$ cat config.mk
export PLATFORM = ihp-sg13g2
export DESIGN_NAME = motor_dir_ctrl
export DESIGN_NICKNAME = d
export VERILOG_FILES = /design/src/rtl/motor_dir_ctrl.sv
export SDC_FILE = /design/constraint.sdc
export NUM_CORES = 1
export LEC_CHECK = 0
export BUFFER_PORTS_ARGS = -buffer_cell sg13g2_buf_2
export CORE_MARGIN = 20
export CORE_UTILIZATION = 45
export CTS_CLUSTER_DIAMETER = 50
export DETAILED_ROUTE_END_ITERATION = 7
export GPL_TIMING_DRIVEN = 0
export PLACE_DENSITY = 0.68
export SYNTH_ARGS = -nofsm -noshare
export SYNTH_HDL_FRONTEND = slang
export SYNTH_SLANG_ARGS = --single-unit
$ cat constraint.sdc
create_clock -name clock -period 3.64 [get_ports clock]
set_input_delay 0.546 -clock clock [delete_from_list [all_inputs] [get_ports clock]]
set_output_delay 0.546 -clock clock [all_outputs]
set_load 0.05 [all_outputs]
$ cat src/rtl/motor_dir_ctrl.sv
// Two-motor H-bridge direction controller.
// Synchronises and debounces two obstacle sensors, sequences forward / back-up / pivot
// with all-off dead time between drive changes, and PWM-gates the drive pattern.
//
// Ports:
//   clock       system clock
//   reset       asynchronous, active-high reset
//   senseA      left obstacle sensor (async, 1 = obstacle)
//   senseB      right obstacle sensor (async, 1 = obstacle)
//   enable      run request; 0 forces IDLE on the next edge
//   duty        PWM on-time, compared against a free-running counter
//   input1..4   H-bridge inputs (A fwd, A rev, B rev, B fwd), registered
//   dbg_state   registered FSM state (IDLE=0 DEAD=1 FWD=2 REV=3 TURN_L=4 TURN_R=5)
module motor_dir_ctrl #(
  parameter int unsigned DEBOUNCE_CYCLES = 1000000,
  parameter int unsigned DEADTIME_CYCLES = 10000,
  parameter int unsigned REVERSE_CYCLES  = 50000000,
  parameter int unsigned TURN_CYCLES     = 40000000,
  parameter int unsigned PWM_W           = 8
) (
  input  logic             clock,
  input  logic             reset,
  input  logic             senseA,
  input  logic             senseB,
  input  logic             enable,
  input  logic [PWM_W-1:0] duty,
  output logic             input1,
  output logic             input2,
  output logic             input3,
  output logic             input4,
  output logic [2:0]       dbg_state
);

  localparam int unsigned DebW = (DEBOUNCE_CYCLES > 1) ? $clog2(DEBOUNCE_CYCLES) : 1;
  localparam int unsigned CntMax =
      (REVERSE_CYCLES > TURN_CYCLES) ?
      ((REVERSE_CYCLES > DEADTIME_CYCLES) ? REVERSE_CYCLES : DEADTIME_CYCLES) :
      ((TURN_CYCLES > DEADTIME_CYCLES) ? TURN_CYCLES : DEADTIME_CYCLES);
  localparam int unsigned CntW = (CntMax > 1) ? $clog2(CntMax) : 1;

  localparam logic [DebW-1:0] DebLast  = DebW'(DEBOUNCE_CYCLES - 1);
  localparam logic [CntW-1:0] DeadLast = CntW'(DEADTIME_CYCLES - 1);
  localparam logic [CntW-1:0] RevLast  = CntW'(REVERSE_CYCLES - 1);
  localparam logic [CntW-1:0] TurnLast = CntW'(TURN_CYCLES - 1);

  typedef enum logic [2:0] {
    StIdle  = 3'd0,
    StDead  = 3'd1,
    StFwd   = 3'd2,
    StRev   = 3'd3,
    StTurnL = 3'd4,
    StTurnR = 3'd5
  } state_e;

  // ---------------------------------------------------------------------------
  // Sensor synchronisers and debouncers; bit 0 = senseA (left), bit 1 = senseB (right)
  // ---------------------------------------------------------------------------
  logic [1:0]            sync1_q, sync2_q;
  logic [1:0]            db_q, db_d;
  logic [1:0][DebW-1:0]  dcnt_q, dcnt_d;

  always_comb begin
    db_d   = db_q;
    dcnt_d = '0;
    for (int i = 0; i < 2; i++) begin
      // Count only while the synchronised level disagrees; any agreement restarts it.
      if (sync2_q[i] != db_q[i]) begin
        if (dcnt_q[i] == DebLast) begin
          db_d[i] = sync2_q[i];
        end else begin
          dcnt_d[i] = dcnt_q[i] + DebW'(1);
        end
      end
    end
  end

  always_ff @(posedge clock or posedge reset) begin
    if (reset) begin
      sync1_q <= '0;
      sync2_q <= '0;
      db_q    <= '0;
      dcnt_q  <= '0;
    end else begin
      sync1_q <= {senseB, senseA};
      sync2_q <= sync1_q;
      db_q    <= db_d;
      dcnt_q  <= dcnt_d;
    end
  end

  // ---------------------------------------------------------------------------
  // Direction FSM
  // ---------------------------------------------------------------------------
  state_e          state_q, state_d;
  state_e          nxt_q, nxt_d;    // destination once the dead time expires
  state_e          turn_q, turn_d;  // pivot side chosen when the obstacle was seen
  logic [CntW-1:0] cnt_q, cnt_d;

  always_comb begin
    state_d = state_q;
    nxt_d   = nxt_q;
    turn_d  = turn_q;
    cnt_d   = cnt_q;
    if (!enable) begin
      // Coasting is always safe, so dropping enable skips the dead time.
      state_d = StIdle;
      cnt_d   = '0;
    end else begin
      case (state_q)
        StIdle: begin
          state_d = StDead;
          nxt_d   = StFwd;
          cnt_d   = '0;
        end
        StDead: begin
          if (cnt_q == DeadLast) begin
            state_d = nxt_q;
            cnt_d   = '0;
          end else begin
            cnt_d = cnt_q + CntW'(1);
          end
        end
        StFwd: begin
          if (|db_q) begin
            state_d = StDead;
            nxt_d   = StRev;
            // Left obstacle (or both) pivots right; right-only pivots left.
            turn_d  = db_q[0] ? StTurnR : StTurnL;
            cnt_d   = '0;
          end
        end
        StRev: begin
          if (cnt_q == RevLast) begin
            state_d = StDead;
            nxt_d   = turn_q;
            cnt_d   = '0;
          end else begin
            cnt_d = cnt_q + CntW'(1);
          end
        end
        StTurnL, StTurnR: begin
          if (cnt_q == TurnLast) begin
            state_d = StDead;
            nxt_d   = StFwd;
            cnt_d   = '0;
          end else begin
            cnt_d = cnt_q + CntW'(1);
          end
        end
        default: begin
          state_d = StIdle;
          cnt_d   = '0;
        end
      endcase
    end
  end

  // ---------------------------------------------------------------------------
  // Drive pattern and PWM gating. The output register is fed from the next state and
  // the next PWM count so pins and dbg_state change on the same edge.
  // ---------------------------------------------------------------------------
  logic [PWM_W-1:0] pcnt_q, pcnt_d;
  logic [3:0]       pat_d, out_d, out_q;

  always_comb begin
    case (state_d)
      StFwd:   pat_d = 4'b1001;
      StRev:   pat_d = 4'b0110;
      StTurnR: pat_d = 4'b1010;
      StTurnL: pat_d = 4'b0101;
      default: pat_d = 4'b0000;
    endcase
    pcnt_d = pcnt_q + PWM_W'(1);
    out_d  = (pcnt_d < duty) ? pat_d : 4'b0000;
  end

  always_ff @(posedge clock or posedge reset) begin
    if (reset) begin
      state_q <= StIdle;
      nxt_q   <= StIdle;
      turn_q  <= StIdle;
      cnt_q   <= '0;
      pcnt_q  <= '0;
      out_q   <= '0;
    end else begin
      state_q <= state_d;
      nxt_q   <= nxt_d;
      turn_q  <= turn_d;
      cnt_q   <= cnt_d;
      pcnt_q  <= pcnt_d;
      out_q   <= out_d;
    end
  end

  assign {input1, input2, input3, input4} = out_q;
  assign dbg_state = state_q;

endmodule

# == After elaboration in Yosys (flattened, before gate mapping) ==
# Index checks and enable logic that the tools add are counted.
# word_totals
reg_bits,93
in_bits,13
output_inout_bits,7
word_cells,68
# classes
add_sub_neg,4
order_cmp,1
n_eq_ne,20
n_mux,23
n_reduce_logical,8
# op_table
op,count
26-bit two-way mux,5
26-bit one-hot mux with 4 select lines,1
20-bit two-way mux,4
"26-bit equality test, second input constant",2
"20-bit by 1-bit adder with 20-bit output, second input constant",2
"20-bit equality test, second input constant",2
"26-bit by 1-bit adder with 26-bit output, second input constant",1
"26-bit by 14-bit equality test with 1-bit output, second input constant",1
3-bit two-way mux,8
4-bit one-hot mux with 4 select lines,1
3-bit one-hot mux with 5 select lines,1
"3-bit by 2-bit equality test with 1-bit output, second input constant",4
"3-bit equality test, second input constant",4
3-bit one-hot mux with 4 select lines,1
"8-bit by 1-bit adder with 8-bit output, second input constant",1
8-bit < comparator,1
"2-bit != test, second input constant",3
5-bit AND reduction,1
4-bit two-way mux,1
2-bit AND reduction,2
4-bit nonzero test,1
2-bit OR reduction,2
"3-bit by 1-bit equality test with 1-bit output, second input constant",1
3-bit zero test,1
other kinds (4),5

# == Logic depth before layout (Yosys ltp) ==
# Gate-level depths: netlist (run 1).
# logic_depth
depth_word,7
ltp_mapped,10

# == Least setup slack after synthesis (run 1) ==
# OpenSTA, ideal clock, no wires.
# synth_timing
path_type,input to register
from,input enable
to,register cnt_q[21]
setup_ps,118
t_arrival_ps,1489
slack_ps,2033
path_stages,8
path_buffers,1
cell_sequence,buf_1 > nand2b_1 > nor4_2 > nor4_2 > nand3_1 > nor2_1 > xnor2_1 > nor2_1
# synth_between
elab_chain_cells,1
# synth_lines
element,line,text
from (decl),25,"input logic enable,"
3-bit != test (no source line) / 26-bit two-way mux (equally long branches),-,
to (signal assigned),189,cnt_q <= cnt_d;
to (decl),97,"logic [CntW-1:0] cnt_q, cnt_d;"
# Parallel ways exist; a longest one is shown, timed or not.
# A chain may end at the register's enable or synchronous reset.

# == Worst setup path in the final report (run 1) ==
# layout_timing
from,register cnt_q[0]
to,register cnt_q[21]
# layout_between
elab_chain_cells,4
# layout_lines
element,line,text
"26-bit by 1-bit adder with 26-bit output, or another cell as far along","120, 138, 147",
26-bit two-way mux (on tied branches),"142, 116, 133",
26-bit one-hot mux with 4 select lines *,109,case (state_q)
26-bit two-way mux *,104,if (!enable) begin
# Every way passes the cells marked *; elsewhere a longest branch is shown, timed or not.

==> impl_metrics.json, run 1 <==
{
  "fin_nets": 633,
  "synth_top_area_share_pct": 49.1,
  "violations": "fanout limit",
  "grt_max_degree": 17,
  "root_buffer": "buf_8",
  "gp_congestion": 0.464,
  "post-place-ws_ns": 1.56,
  "worstHoldPathType": "flop to flop",
  "peakVddDrop_v": 0.00706,
  "cts_tree": "done",
  "slew_headroom_pct": 85.9,
  "critical-path-max-stage-delay_ns": 0.32,
  "cts_resized": 0,
  "worst_setup_path_end_kind": "flop",
  "cts_sinks": 92,
  "grt_use_total_pct": 6.18,
  "clock_skew_ns": 0.00802,
  "critPathCapture": "cnt_q[21]$_DFFE_PP0P_",
  "ys_ff_latch": 92,
  "r2r-end": "cnt_q[21]$_DFFE_PP0P_",
  "drive_gt1_share_pct": 7.72,
  "io_pins": 20,
  "timing.final.crit_period_ns": 1.78,
  "cpMaxStageDelayCell": "nor4_2",
  "clock_path_buffers": 2,
  "drv_fanout": 1,
  "grt_pass1_wl_mm": 24.6,
  "hold_ws_ns": 0.193,
  "synth_fp_nets": 573,
  "diodes": 0,
  "drt_wl_total_mm": 14.5,
  "syn_area_per_cell_sq_um": 16.4,
  "power.total_mw": 2.40,
  "status": "finished, violations left",
  "fmax_mhz": 563,
  "worstSetupPathType": "flop to flop",
  "required_ns": 3.82,
  "crit_buf_inv": 2,
  "drtIter0Drc": 153,
  "cts_inserted_buffers": 17,
  "leakagePower_nw": 656,
  "drc": 0,
  "worstRegToRegCells": 9,
  "post-route-period-util_pct": 48.8,
  "worst_slack_ns": 1.86,
  "floorplan.die_area_sq_um": 33400,
  "antenna_found_initial": 0,
  "synth_seq_area_share_pct": 49.1,
  "grt_pass1_vias": 4055,
  "die_y_microns": 183,
  "hold_path_depth": 0,
  "critPathLaunch": "cnt_q[0]$_DFFE_PP0P_",
  "worst_pin_slew_ns": 0.353,
  "fp.dieW_microns": 183,
  "taps": 0,
  "ys_types": 33,
  "final_util_pct": 51.6,
  "cap_violations": 0,
  "r2r-start": "cnt_q[0]$_DFFE_PP0P_",
  "clk_latency_ns": 0.30,
  "worst-path-max-fanout": 8,
  "cpMostUsedCell": "nor2_1",
  "worstPathArrival_ns": 1.96,
  "dr.pass1.iters": 4,
  "core-area_sq_um": 19900,
  "viasPerCell": 6.42,
  "placement.io_buffers": 15,
  "syn_inst": 560,
  "finalSetupViolCount": 0,
  "synth_area_leaders": "dfrbpq_1 49%, xnor2_1 7.0%, nor2_1 5.1%, nand2_1 3.1%, o21ai_1 2.8%",
  "wl_per_cell_microns": 23.3,
  "htree_levels": 4,
  "syn_area_sq_um": 9180,
  "p_per_area_nw_per_um2": 234,
  "synth_top_area_cell": "dfrbpq_1",
  "vias": 3994,
  "critPathLaunchType": "flop",
  "r2r_setup_slack_ns": 1.86,
  "post-cts-setup-buffers": 0,
  "syn_to_final_growth_pct": 11.9,
  "crit_cells": 9,
  "gr-total-overflow": 0,
  "postRouteAntennaNets": 0,
  "path_cells": "buf_16 > and4_2 > nand4_1 > buf_4 > nor4_2 > nand3_1 > nor2_1 > xnor2_1 > nor2_1",
  "hold_viol_final": 0,
  "start_util_pct": 46.1,
  "rows": 37,
  "crit_family": "simple AND/OR/NAND/NOR gates",
  "rsz0062_at_grt": "no",
  "slew_violations": 0,
  "tns_ns": 0,
  "cts.clk_slew.worst_paths_ns": 0.03,
  "yosys_warnings": 1,
  "holdBufCountCts": 0,
  "post-dp-hpwl_mm": 10.8
}
## Yosys cell counts
| library cell | instances |
|---|---|
| a21o_1 | 6 |
| a21oi_1 | 22 |
| a221oi_1 | 6 |
| a22oi_1 | 5 |
| and2_1 | 12 |
| and3_1 | 11 |
| and4_1 | 12 |
| and4_2 | 1 |
| buf_1 | 29 |
| buf_16 | 1 |
| buf_2 | 3 |
| buf_4 | 6 |
| buf_8 | 1 |
| dfrbpq_1 | 92 |
| inv_1 | 36 |
| mux2_1 | 6 |
| nand2_1 | 39 |
| nand2_2 | 1 |
| nand2b_1 | 9 |
| nand3_1 | 21 |
| nand3b_1 | 3 |
| nand4_1 | 16 |
| nor2_1 | 65 |
| nor2b_1 | 11 |
| nor3_1 | 17 |
| nor4_1 | 18 |
| nor4_2 | 3 |
| o21ai_1 | 28 |
| or2_1 | 9 |
| or3_1 | 5 |
| or4_1 | 6 |
| xnor2_1 | 44 |
| xor2_1 | 16 |
## routing by layer
layer | wire [microns] | global-route usage, %
Metal5 | 0 | 0
Metal4 | 516 | 0.0135
Metal3 | 6180 | 9.24
Metal2 | 7820 | 16.3
## power by group
| part | internal [mW] | switching, mW |
|---|---|---|
| registers | 1.37 | 0.00536 |
| logic | 0.0246 | 0.0394 |
| clock network | 0.660 | 0.303 |
## layout make-up
cell class                      count  area (sq um)
Fill cell                        1124          9660
Sequential cell                    92          4510
Multi-Input combinational cell    392          4090
Clock buffer                       17           749
Buffer                             40           394
Timing Repair Buffer               41           325
Inverter                           36           196
Clock inverter                      4          21.8
## flip-flops by register name (all words and copies together), names as in the netlist
| signal | count |
|---|---|
| sync1_q | 2 |
| turn_q | 2 |
| sync2_q | 2 |
| nxt_q | 3 |
| dbg_state | 3 |
| dcnt_q | 40 |
| db_q | 2 |
| out_q | 4 |
| cnt_q | 26 |
| pcnt_q | 8 |
## cells in the final DEF, fill, tap and decap left out, types with 2 or more instances in the layout
cell type / synthesis / layout
dfrbpq_1: 92 / 92
nor2_1: 65 / 65
buf_1: 29 / 55
xnor2_1: 44 / 44
inv_1: 36 / 40
nand2_1: 39 / 39
o21ai_1: 28 / 28
a21oi_1: 22 / 22
nand3_1: 21 / 21
buf_2: 3 / 18
nor4_1: 18 / 18
buf_16: 1 / 17
nor3_1: 17 / 17
xor2_1: 16 / 16
nand4_1: 16 / 16
and4_1: 12 / 12
and2_1: 12 / 12
nor2b_1: 11 / 11
and3_1: 11 / 11
nand2b_1: 9 / 9
or2_1: 9 / 9
buf_4: 6 / 6
or4_1: 6 / 6
a221oi_1: 6 / 6
a21o_1: 6 / 6
mux2_1: 6 / 6
a22oi_1: 5 / 5
or3_1: 5 / 5
nand3b_1: 3 / 3
nor4_2: 3 / 3
buf_8: 1 / 2
## metrics by stage
stage / std cells / instance area [sq um]
2_1_floorplan: 560 / 9180
3_3_place_gp: 575 / 9320
5_1_grt: 622 / 10300
6_report: 622 / 10300
4_1_cts: 622 / 10300
3_5_place_dp: 601 / 9510
## worst min-delay path by stage
| stage | startpoint | to | slack (ns) |
|---|---|---|---|
| finish | sync1_q[1]$_DFF_PP0_ | sync2_q[1]$_DFF_PP0_ | 0.19 |
| floorplan | sync1_q[0]$_DFF_PP0_ | sync2_q[0]$_DFF_PP0_ | 0.18 |
| global route | sync1_q[0]$_DFF_PP0_ | sync2_q[0]$_DFF_PP0_ | 0.20 |
| global placement | sync1_q[1]$_DFF_PP0_ | sync2_q[1]$_DFF_PP0_ | 0.19 |
| CTS | sync1_q[1]$_DFF_PP0_ | sync2_q[1]$_DFF_PP0_ | 0.19 |
| detailed placement | sync1_q[1]$_DFF_PP0_ | sync2_q[1]$_DFF_PP0_ | 0.19 |
## kinds of logic after synthesis
family / Yosys count / synth area share, %
simple gates: 259 / 26.5
flops: 92 / 49.1
buf+inv: 76 / 6.42
compound gates: 67 / 7.31
xor+xnor: 60 / 9.48
mux: 6 / 1.19
No activity file was read; power rests on OpenSTA's default activity.
==> run 2, diff against run 1 <==
--- a/config.mk
+++ b/config.mk
@@ -5,13 +5,14 @@
 export SDC_FILE = /design/constraint.sdc
 export NUM_CORES = 1
 export LEC_CHECK = 0
+export ABC_AREA = 1
 export BUFFER_PORTS_ARGS = -buffer_cell sg13g2_buf_2
 export CORE_MARGIN = 20
 export CORE_UTILIZATION = 45
 export CTS_CLUSTER_DIAMETER = 50
 export DETAILED_ROUTE_END_ITERATION = 7
 export GPL_TIMING_DRIVEN = 0
-export PLACE_DENSITY = 0.68
+export PLACE_DENSITY = 0.71
 export SYNTH_ARGS = -nofsm -noshare
 export SYNTH_HDL_FRONTEND = slang
 export SYNTH_SLANG_ARGS = --single-unit
==> constraint.sdc (replaced) <==
create_clock -name clock -period 1.4 [get_ports clock]
set_input_delay 0.21 -clock clock [delete_from_list [all_inputs] [get_ports clock]]
set_output_delay 0.21 -clock clock [all_outputs]
set_load 0.05 [all_outputs]
==> impl_metrics.json, run 2 <==
{
  "violations": "fanout limit, setup timing",
  "dr.pass1.iters": 4,
  "clock_path_buffers": 2,
  "p_per_area_nw_per_um2": 528,
  "worst-path-max-fanout": 3,
  "grt_pass1_wl_mm": 23.9,
  "start_util_pct": 47.4,
  "worstRegToRegCells": 19,
  "synth_common_cells": "106 x nor2_1, 92 x dfrbpq_1, 90 x inv_1",
  "vias": 4167,
  "io_pins": 20,
  "cts_sinks": 92,
  "wl_metal3_mm": 6.12,
  "fin_nets": 719,
  "hold_path_depth": 3,
  "drtIter0Drc": 261,
  "viasPerCell": 5.80,
  "drc": 0,
  "required_ns": 1.62,
  "worstHoldPathType": "input port to flop",
  "yosys_warnings": 1,
  "status": "finished, violations left",
  "wl_metal2_mm": 8.56,
  "rsz0062_at_grt": "yes",
  "finalSetupViolCount": 38,
  "synth_top_area_cell": "dfrbpq_1",
  "grt_max_degree": 17,
  "numPlacedInstances": 573,
  "syn_to_final_growth_pct": 25.9,
  "drive_gt1_share_pct": 24.9,
  "power.total_mw": 5.44,
  "hold_viol_final": 0,
  "synth_area_leaders": "dfrbpq_1 55%, nor2_1 9.4%, inv_1 6.0%, nor3_1 5.5%, nand2_1 4.5%",
  "critPathLaunchType": "flop",
  "taps": 0,
  "drv_fanout": 1,
  "critPathCapture": "cnt_q[5]$_DFFE_PP0P_",
  "ys_ff_latch": 92,
  "top_register": "dcnt_q",
  "grt_use_total_pct": 6.60,
  "leakagePower_nw": 486,
  "syn_area_sq_um": 8190,
  "largest_register_ffs": 40,
  "mostFrequentLayoutCell": "buf_1",
  "final_cell_mix": "126 x buf_1, 84 x dfrbpq_1, 82 x inv_1, 76 x nor2_1, 38 x buf_2",
  "die_y_microns": 175,
  "r2r-end": "cnt_q[5]$_DFFE_PP0P_",
  "antenna_found_initial": 0,
  "grt_pass1_vias": 4109,
  "peakVddDrop_v": 0.00958,
  "placement.io_buffers": 18,
  "worstSetupPathType": "flop to flop",
  "worst_setup_path_end_kind": "flop",
  "worst_slack_ns": -0.360,
  "cap_violations": 0,
  "slew_headroom_pct": 82.8,
  "drt_wl_total_mm": 15.4,
  "syn_inst": 533,
  "floorplan.die_area_sq_um": 30600,
  "cts_inserted_buffers": 17,
  "htree_levels": 4,
  "fin_cells": 719,
  "post-place-ws_ns": -0.515,
  "postRouteAntennaNets": 0,
  "synth_seq_area_share_pct": 55.0,
  "ys_types": 28,
  "yosys.cell_count.top_type": "nor2_1",
  "timing.final.crit_period_ns": 1.76,
  "fmax_mhz": 568,
  "wl_metal4_microns": 768,
  "clk_latency_ns": 0.34,
  "rows": 34,
  "synth_top_area_share_pct": 55.0,
  "slew_violations": 0,
  "wl_per_cell_microns": 21.5,
  "worst_pin_slew_ns": 0.432,
  "gp_congestion": 0.496,
  "synthFlopType": "dfrbpq_1",
  "root_buffer": "buf_4",
  "reg_top3": "dcnt_q (40), cnt_q (26), pcnt_q (8)",
  "top_layer": "Metal4",
  "core-area_sq_um": 17300,
  "worstPathArrival_ns": 1.98,
  "r2r-start": "cnt_q[2]$_DFFE_PP0P_",
  "diodes": 0,
  "final_util_pct": 59.7,
  "post-route-period-util_pct": 126,
  "fp.dieW_microns": 175,
  "cts_tree": "done",
  "critPathLaunch": "cnt_q[2]$_DFFE_PP0P_",
  "cts.clk_slew.worst_paths_ns": 0.04,
  "clock_skew_ns": 0.00666,
  "post-dp-hpwl_mm": 9.70,
  "syn_area_per_cell_sq_um": 15.4,
  "gr-total-overflow": 0,
  "r2r_setup_slack_ns": -0.36,
  "synth_fp_nets": 546
}
-- run 2: cell types whose count changed in the layout (fill, tap and decap cells not counted), moves of 15 or more --
| cell | delta |
|---|---|
| buf_2 | +20 |
| nor3_2 | +27 |
| xnor2_1 | -38 |
| buf_8 | +15 |
| a21oi_1 | -17 |
| nor3_1 | +18 |
| buf_16 | -17 |
| nand2_2 | +20 |
| buf_1 | +71 |
| inv_1 | +42 |
| nor2_2 | +33 |
-- run 2: logic make-up after synthesis --
family	count (synthesis)	share of synthesized area, %
AO/OA/AOI/OAI	33	3.90
XOR/XNOR	13	2.30
buffers and inverters	95	6.42
flip-flops	92	55.0
multiplexers	3	0.665
AND/OR/NAND/NOR	297	31.7
-- run 2: how the worst min path moves through the flow --
stage	from	end	slack [ns]
6_report	enable	cnt_q[11]$_DFFE_PP0P_	0.15
5_1_grt	enable	cnt_q[11]$_DFFE_PP0P_	0.16
2_1_floorplan	sync1_q[0]$_DFF_PP0_	sync2_q[0]$_DFF_PP0_	0.18
4_1_cts	enable	cnt_q[13]$_DFFE_PP0P_	0.13
3_3_place_gp	sync1_q[0]$_DFF_PP0_	sync2_q[0]$_DFF_PP0_	0.19
3_5_place_dp	sync1_q[1]$_DFF_PP0_	sync2_q[1]$_DFF_PP0_	0.19
-- run 2: final cells by class --
| cell class | count | area [sq um] |
|---|---|---|
| fillers | 927 | 6960 |
| plain buffers | 4 | 30.8 |
| clock inverters | 4 | 21.8 |
| inverters | 90 | 519 |
| repair buffers | 155 | 1250 |
| flip-flops and latches | 92 | 4520 |
| clock buffers | 28 | 472 |
| multi-input cells | 346 | 3500 |
-- run 2: metal layers --
metal	track usage (%)	up-vias
Metal2	17.0	1887
Metal5	0	-
Metal1	-	2156
Metal3	10.0	124
Metal4	0.220	0
-- run 2: what timing repair did --
item / in CTS / in global routing
hold buffers: 2 / 0
endpoints found under the setup margin: 44 / 55
gates cloned: 0 / 0
setup buffers: 104 / 53
hold endpoints to repair: 2 / 0
resized for setup: 60 / 52
pin swaps: 47 / 52
-- run 2: where the power goes --
part           internal, mW  switching (mW)
Clock                 0.958           0.681
Combinational        0.0702           0.137
Sequential             3.58          0.0159
Total                  4.61           0.834
-- run 2: worst max-delay path, stage by stage (launching register included) --
cell and delay (ns):
dfrbpq_1 0.21, inv_2 0.06, nor3_2 0.11, nand3_1 0.13, buf_1 0.10, buf_1 0.07
buf_1 0.07, buf_1 0.07, buf_1 0.08, buf_1 0.09, buf_1 0.08, buf_1 0.07
buf_1 0.06, buf_1 0.07, buf_1 0.07, buf_1 0.07, buf_1 0.06, buf_2 0.08
a21oi_2 0.06, nor2_2 0.04
-- run 2: through the flow --
stage | area (sq um) | setup TNS [ns] | hold WS [ns]
2_1_floorplan | 8220 | -1.00 | 0.184
3_3_place_gp | 8380 | -23.54 | 0.191
3_5_place_dp | 8540 | -10.48 | 0.191
4_1_cts | 9990 | -5.18 | 0.133
5_1_grt | 10300 | -10.53 | 0.155
6_report | 10300 | -5.20 | 0.152
==> run 3, diff against run 2 <==
--- a/config.mk
+++ b/config.mk
@@ -13,6 +13,7 @@
 export DETAILED_ROUTE_END_ITERATION = 7
 export GPL_TIMING_DRIVEN = 0
 export PLACE_DENSITY = 0.71
+export SKIP_CTS_REPAIR_TIMING = 1
 export SYNTH_ARGS = -nofsm -noshare
 export SYNTH_HDL_FRONTEND = slang
 export SYNTH_SLANG_ARGS = --single-unit
==> impl_metrics.json, run 3 (same netlist as run 2, synthesis figures left out) <==
{
  "status": "finished, violations left",
  "violations": "fanout limit, setup timing",
  "top_register": "dcnt_q",
  "crit_family": "simple AND/OR/NAND/NOR gates",
  "path_cells": "nand2_2 > nor3_2 > nand4_1 > buf_2 > nor3_2 > nand3_1 > nor3_2 > nand3_1 > buf_4 > nor3_2 > nand2_2 > nand2b_2 > nor2b_2",
  "leakagePower_nw": 512,
  "root_buffer": "buf_4",
  "drc": 0,
  "postRouteAntennaNets": 0,
  "fmax_mhz": 551,
  "die_y_microns": 175,
  "reg_top3": "dcnt_q (40), cnt_q (26), pcnt_q (8)",
  "cap_violations": 0,
  "slew_violations": 0,
  "placed_area_sq_um": 8540,
  "cpMostUsedCell": "nor3_2",
  "viasPerCell": 5.86,
  "drv_fanout": 1,
  "r2r-end": "dcnt_q[19]$_DFF_PP0_",
  "worstHoldPathType": "input port to flop",
  "drive_gt1_share_pct": 25.2,
  "power.total_mw": 5.42,
  "finalSetupViolCount": 37,
  "fin_nets": 667,
  "gp_congestion": 0.496,
  "syn_to_final_growth_pct": 20.8,
  "worstSetupPathType": "flop to flop",
  "critical-path-max-stage-delay_ns": 0.19,
  "start_util_pct": 47.4,
  "clock_skew_ns": 0.00710,
  "final_cell_mix": "84 x dfrbpq_1, 82 x buf_1, 80 x inv_1, 78 x nor2_1, 38 x nor3_1",
  "diodes": 0,
  "critPathCapture": "dcnt_q[19]$_DFF_PP0_",
  "io_pins": 20,
  "post-route-period-util_pct": 130,
  "worst-path-max-fanout": 4,
  "cts.clk_slew.worst_paths_ns": 0.04,
  "grt_pass1_wl_mm": 21.3,
  "hold_viol_final": 0,
  "clock_path_buffers": 2,
  "cts_sinks": 92,
  "p_per_area_nw_per_um2": 548,
  "worst_pin_slew_ns": 0.356,
  "core-area_sq_um": 17300,
  "worst_slack_ns": -0.415,
  "grt_pass1_vias": 3715,
  "floorplan.die_area_sq_um": 30600,
  "vias": 3906,
  "taps": 0,
  "wl_per_cell_microns": 21.4,
  "postLayoutCellArea_sq_um": 9900,
  "crit_buf_inv": 2,
  "antenna_found_initial": 0,
  "cts_inserted_buffers": 17,
  "post-dp-hpwl_mm": 9.70,
  "worstRegToRegCells": 13,
  "critPathLaunchType": "flop",
  "rows": 34,
  "htree_levels": 4,
  "tns_ns": -8.02,
  "mostFrequentLayoutCell": "dfrbpq_1",
  "rsz0062_at_grt": "yes",
  "r2r_setup_slack_ns": -0.41,
  "worstPathArrival_ns": 2.03,
  "drt_wl_total_mm": 14.3,
  "final_util_pct": 57.3,
  "grt_use_total_pct": 5.90,
  "grt_max_degree": 17,
  "r2r-start": "dcnt_q[0]$_DFF_PP0_",
  "critPathLaunch": "dcnt_q[0]$_DFF_PP0_",
  "slew_headroom_pct": 85.8,
  "largest_register_ffs": 40,
  "cts_tree": "done",
  "gr-total-overflow": 0,
  "cpMaxStageDelayCell": "dfrbpq_2",
  "required_ns": 1.62,
  "peakVddDrop_v": 0.00956,
  "worst_setup_path_end_kind": "flop",
  "drtIter0Drc": 208,
  "fp.dieW_microns": 175,
  "placement.io_buffers": 18,
  "crit_cells": 13,
  "clk_latency_ns": 0.34,
  "timing.final.crit_period_ns": 1.81,
  "dr.pass1.iters": 4
}
-- run 3: changes by cell type in the layout (fill, tap and decap cells not counted), sizes merged --
cell / before / now
buf: 185 / 133
-- run 3: worst register-to-register path, stage by stage, from the launching register on --
cell and delay (ns):
dfrbpq_2 0.19, nand2_2 0.07, nor3_2 0.13, nand4_1 0.14, buf_2 0.11, nor3_2 0.14
nand3_1 0.18, nor3_2 0.17, nand3_1 0.12, buf_4 0.10, nor3_2 0.15, nand2_2 0.09
nand2b_2 0.03, nor2b_2 0.09
-- run 3: cell type report --
class,count,area (sq um)
fillers,930,7380
flip-flops and latches,92,4520
clock buffers,28,472
inverters,90,519
plain buffers,4,30.8
multi-input cells,346,3460
clock inverters,4,21.8
repair buffers,103,871
-- run 3: layer usage --
layer / track usage (%) / up-vias / wire length, microns
Metal5: 0 / - / 0
Metal4: 0.0735 / 0 / 653
Metal3: 9.64 / 99 / 5850
Metal2: 14.4 / 1761 / 7770
Metal1: - / 2046 / -
-- run 3: power breakdown --
part / switching [mW] / internal [mW] / total (mW)
Sequential: 0.0201 / 3.58 / 3.60
Combinational: 0.125 / 0.0609 / 0.186
Clock: 0.678 / 0.959 / 1.64
Total: 0.823 / 4.60 / 5.42
-- run 3: stage by stage --
step	std cells	hold slack [ns]	worst slack (ns)
after CTS	605	-0.0641	-0.522
after global routing	667	0.149	-0.583
after floorplan	533	0.184	-0.135
after detailed placement	573	0.191	-0.515
after global placement	551	0.191	-0.365
final	667	0.152	-0.415
-- run 3: worst min path at each step --
stage                    startpoint                    end  slack [ns]  depth (start not counted)
6_report                     enable  cnt_q[11]$_DFFE_PP0P_        0.15                          3
5_1_grt                      enable  cnt_q[11]$_DFFE_PP0P_        0.15                          3
4_1_cts                      senseA   sync1_q[0]$_DFF_PP0_       -0.06                          1
3_5_place_dp   sync1_q[1]$_DFF_PP0_   sync2_q[1]$_DFF_PP0_        0.19                          0
3_3_place_gp   sync1_q[0]$_DFF_PP0_   sync2_q[0]$_DFF_PP0_        0.19                          0
2_1_floorplan  sync1_q[0]$_DFF_PP0_   sync2_q[0]$_DFF_PP0_        0.18                          0
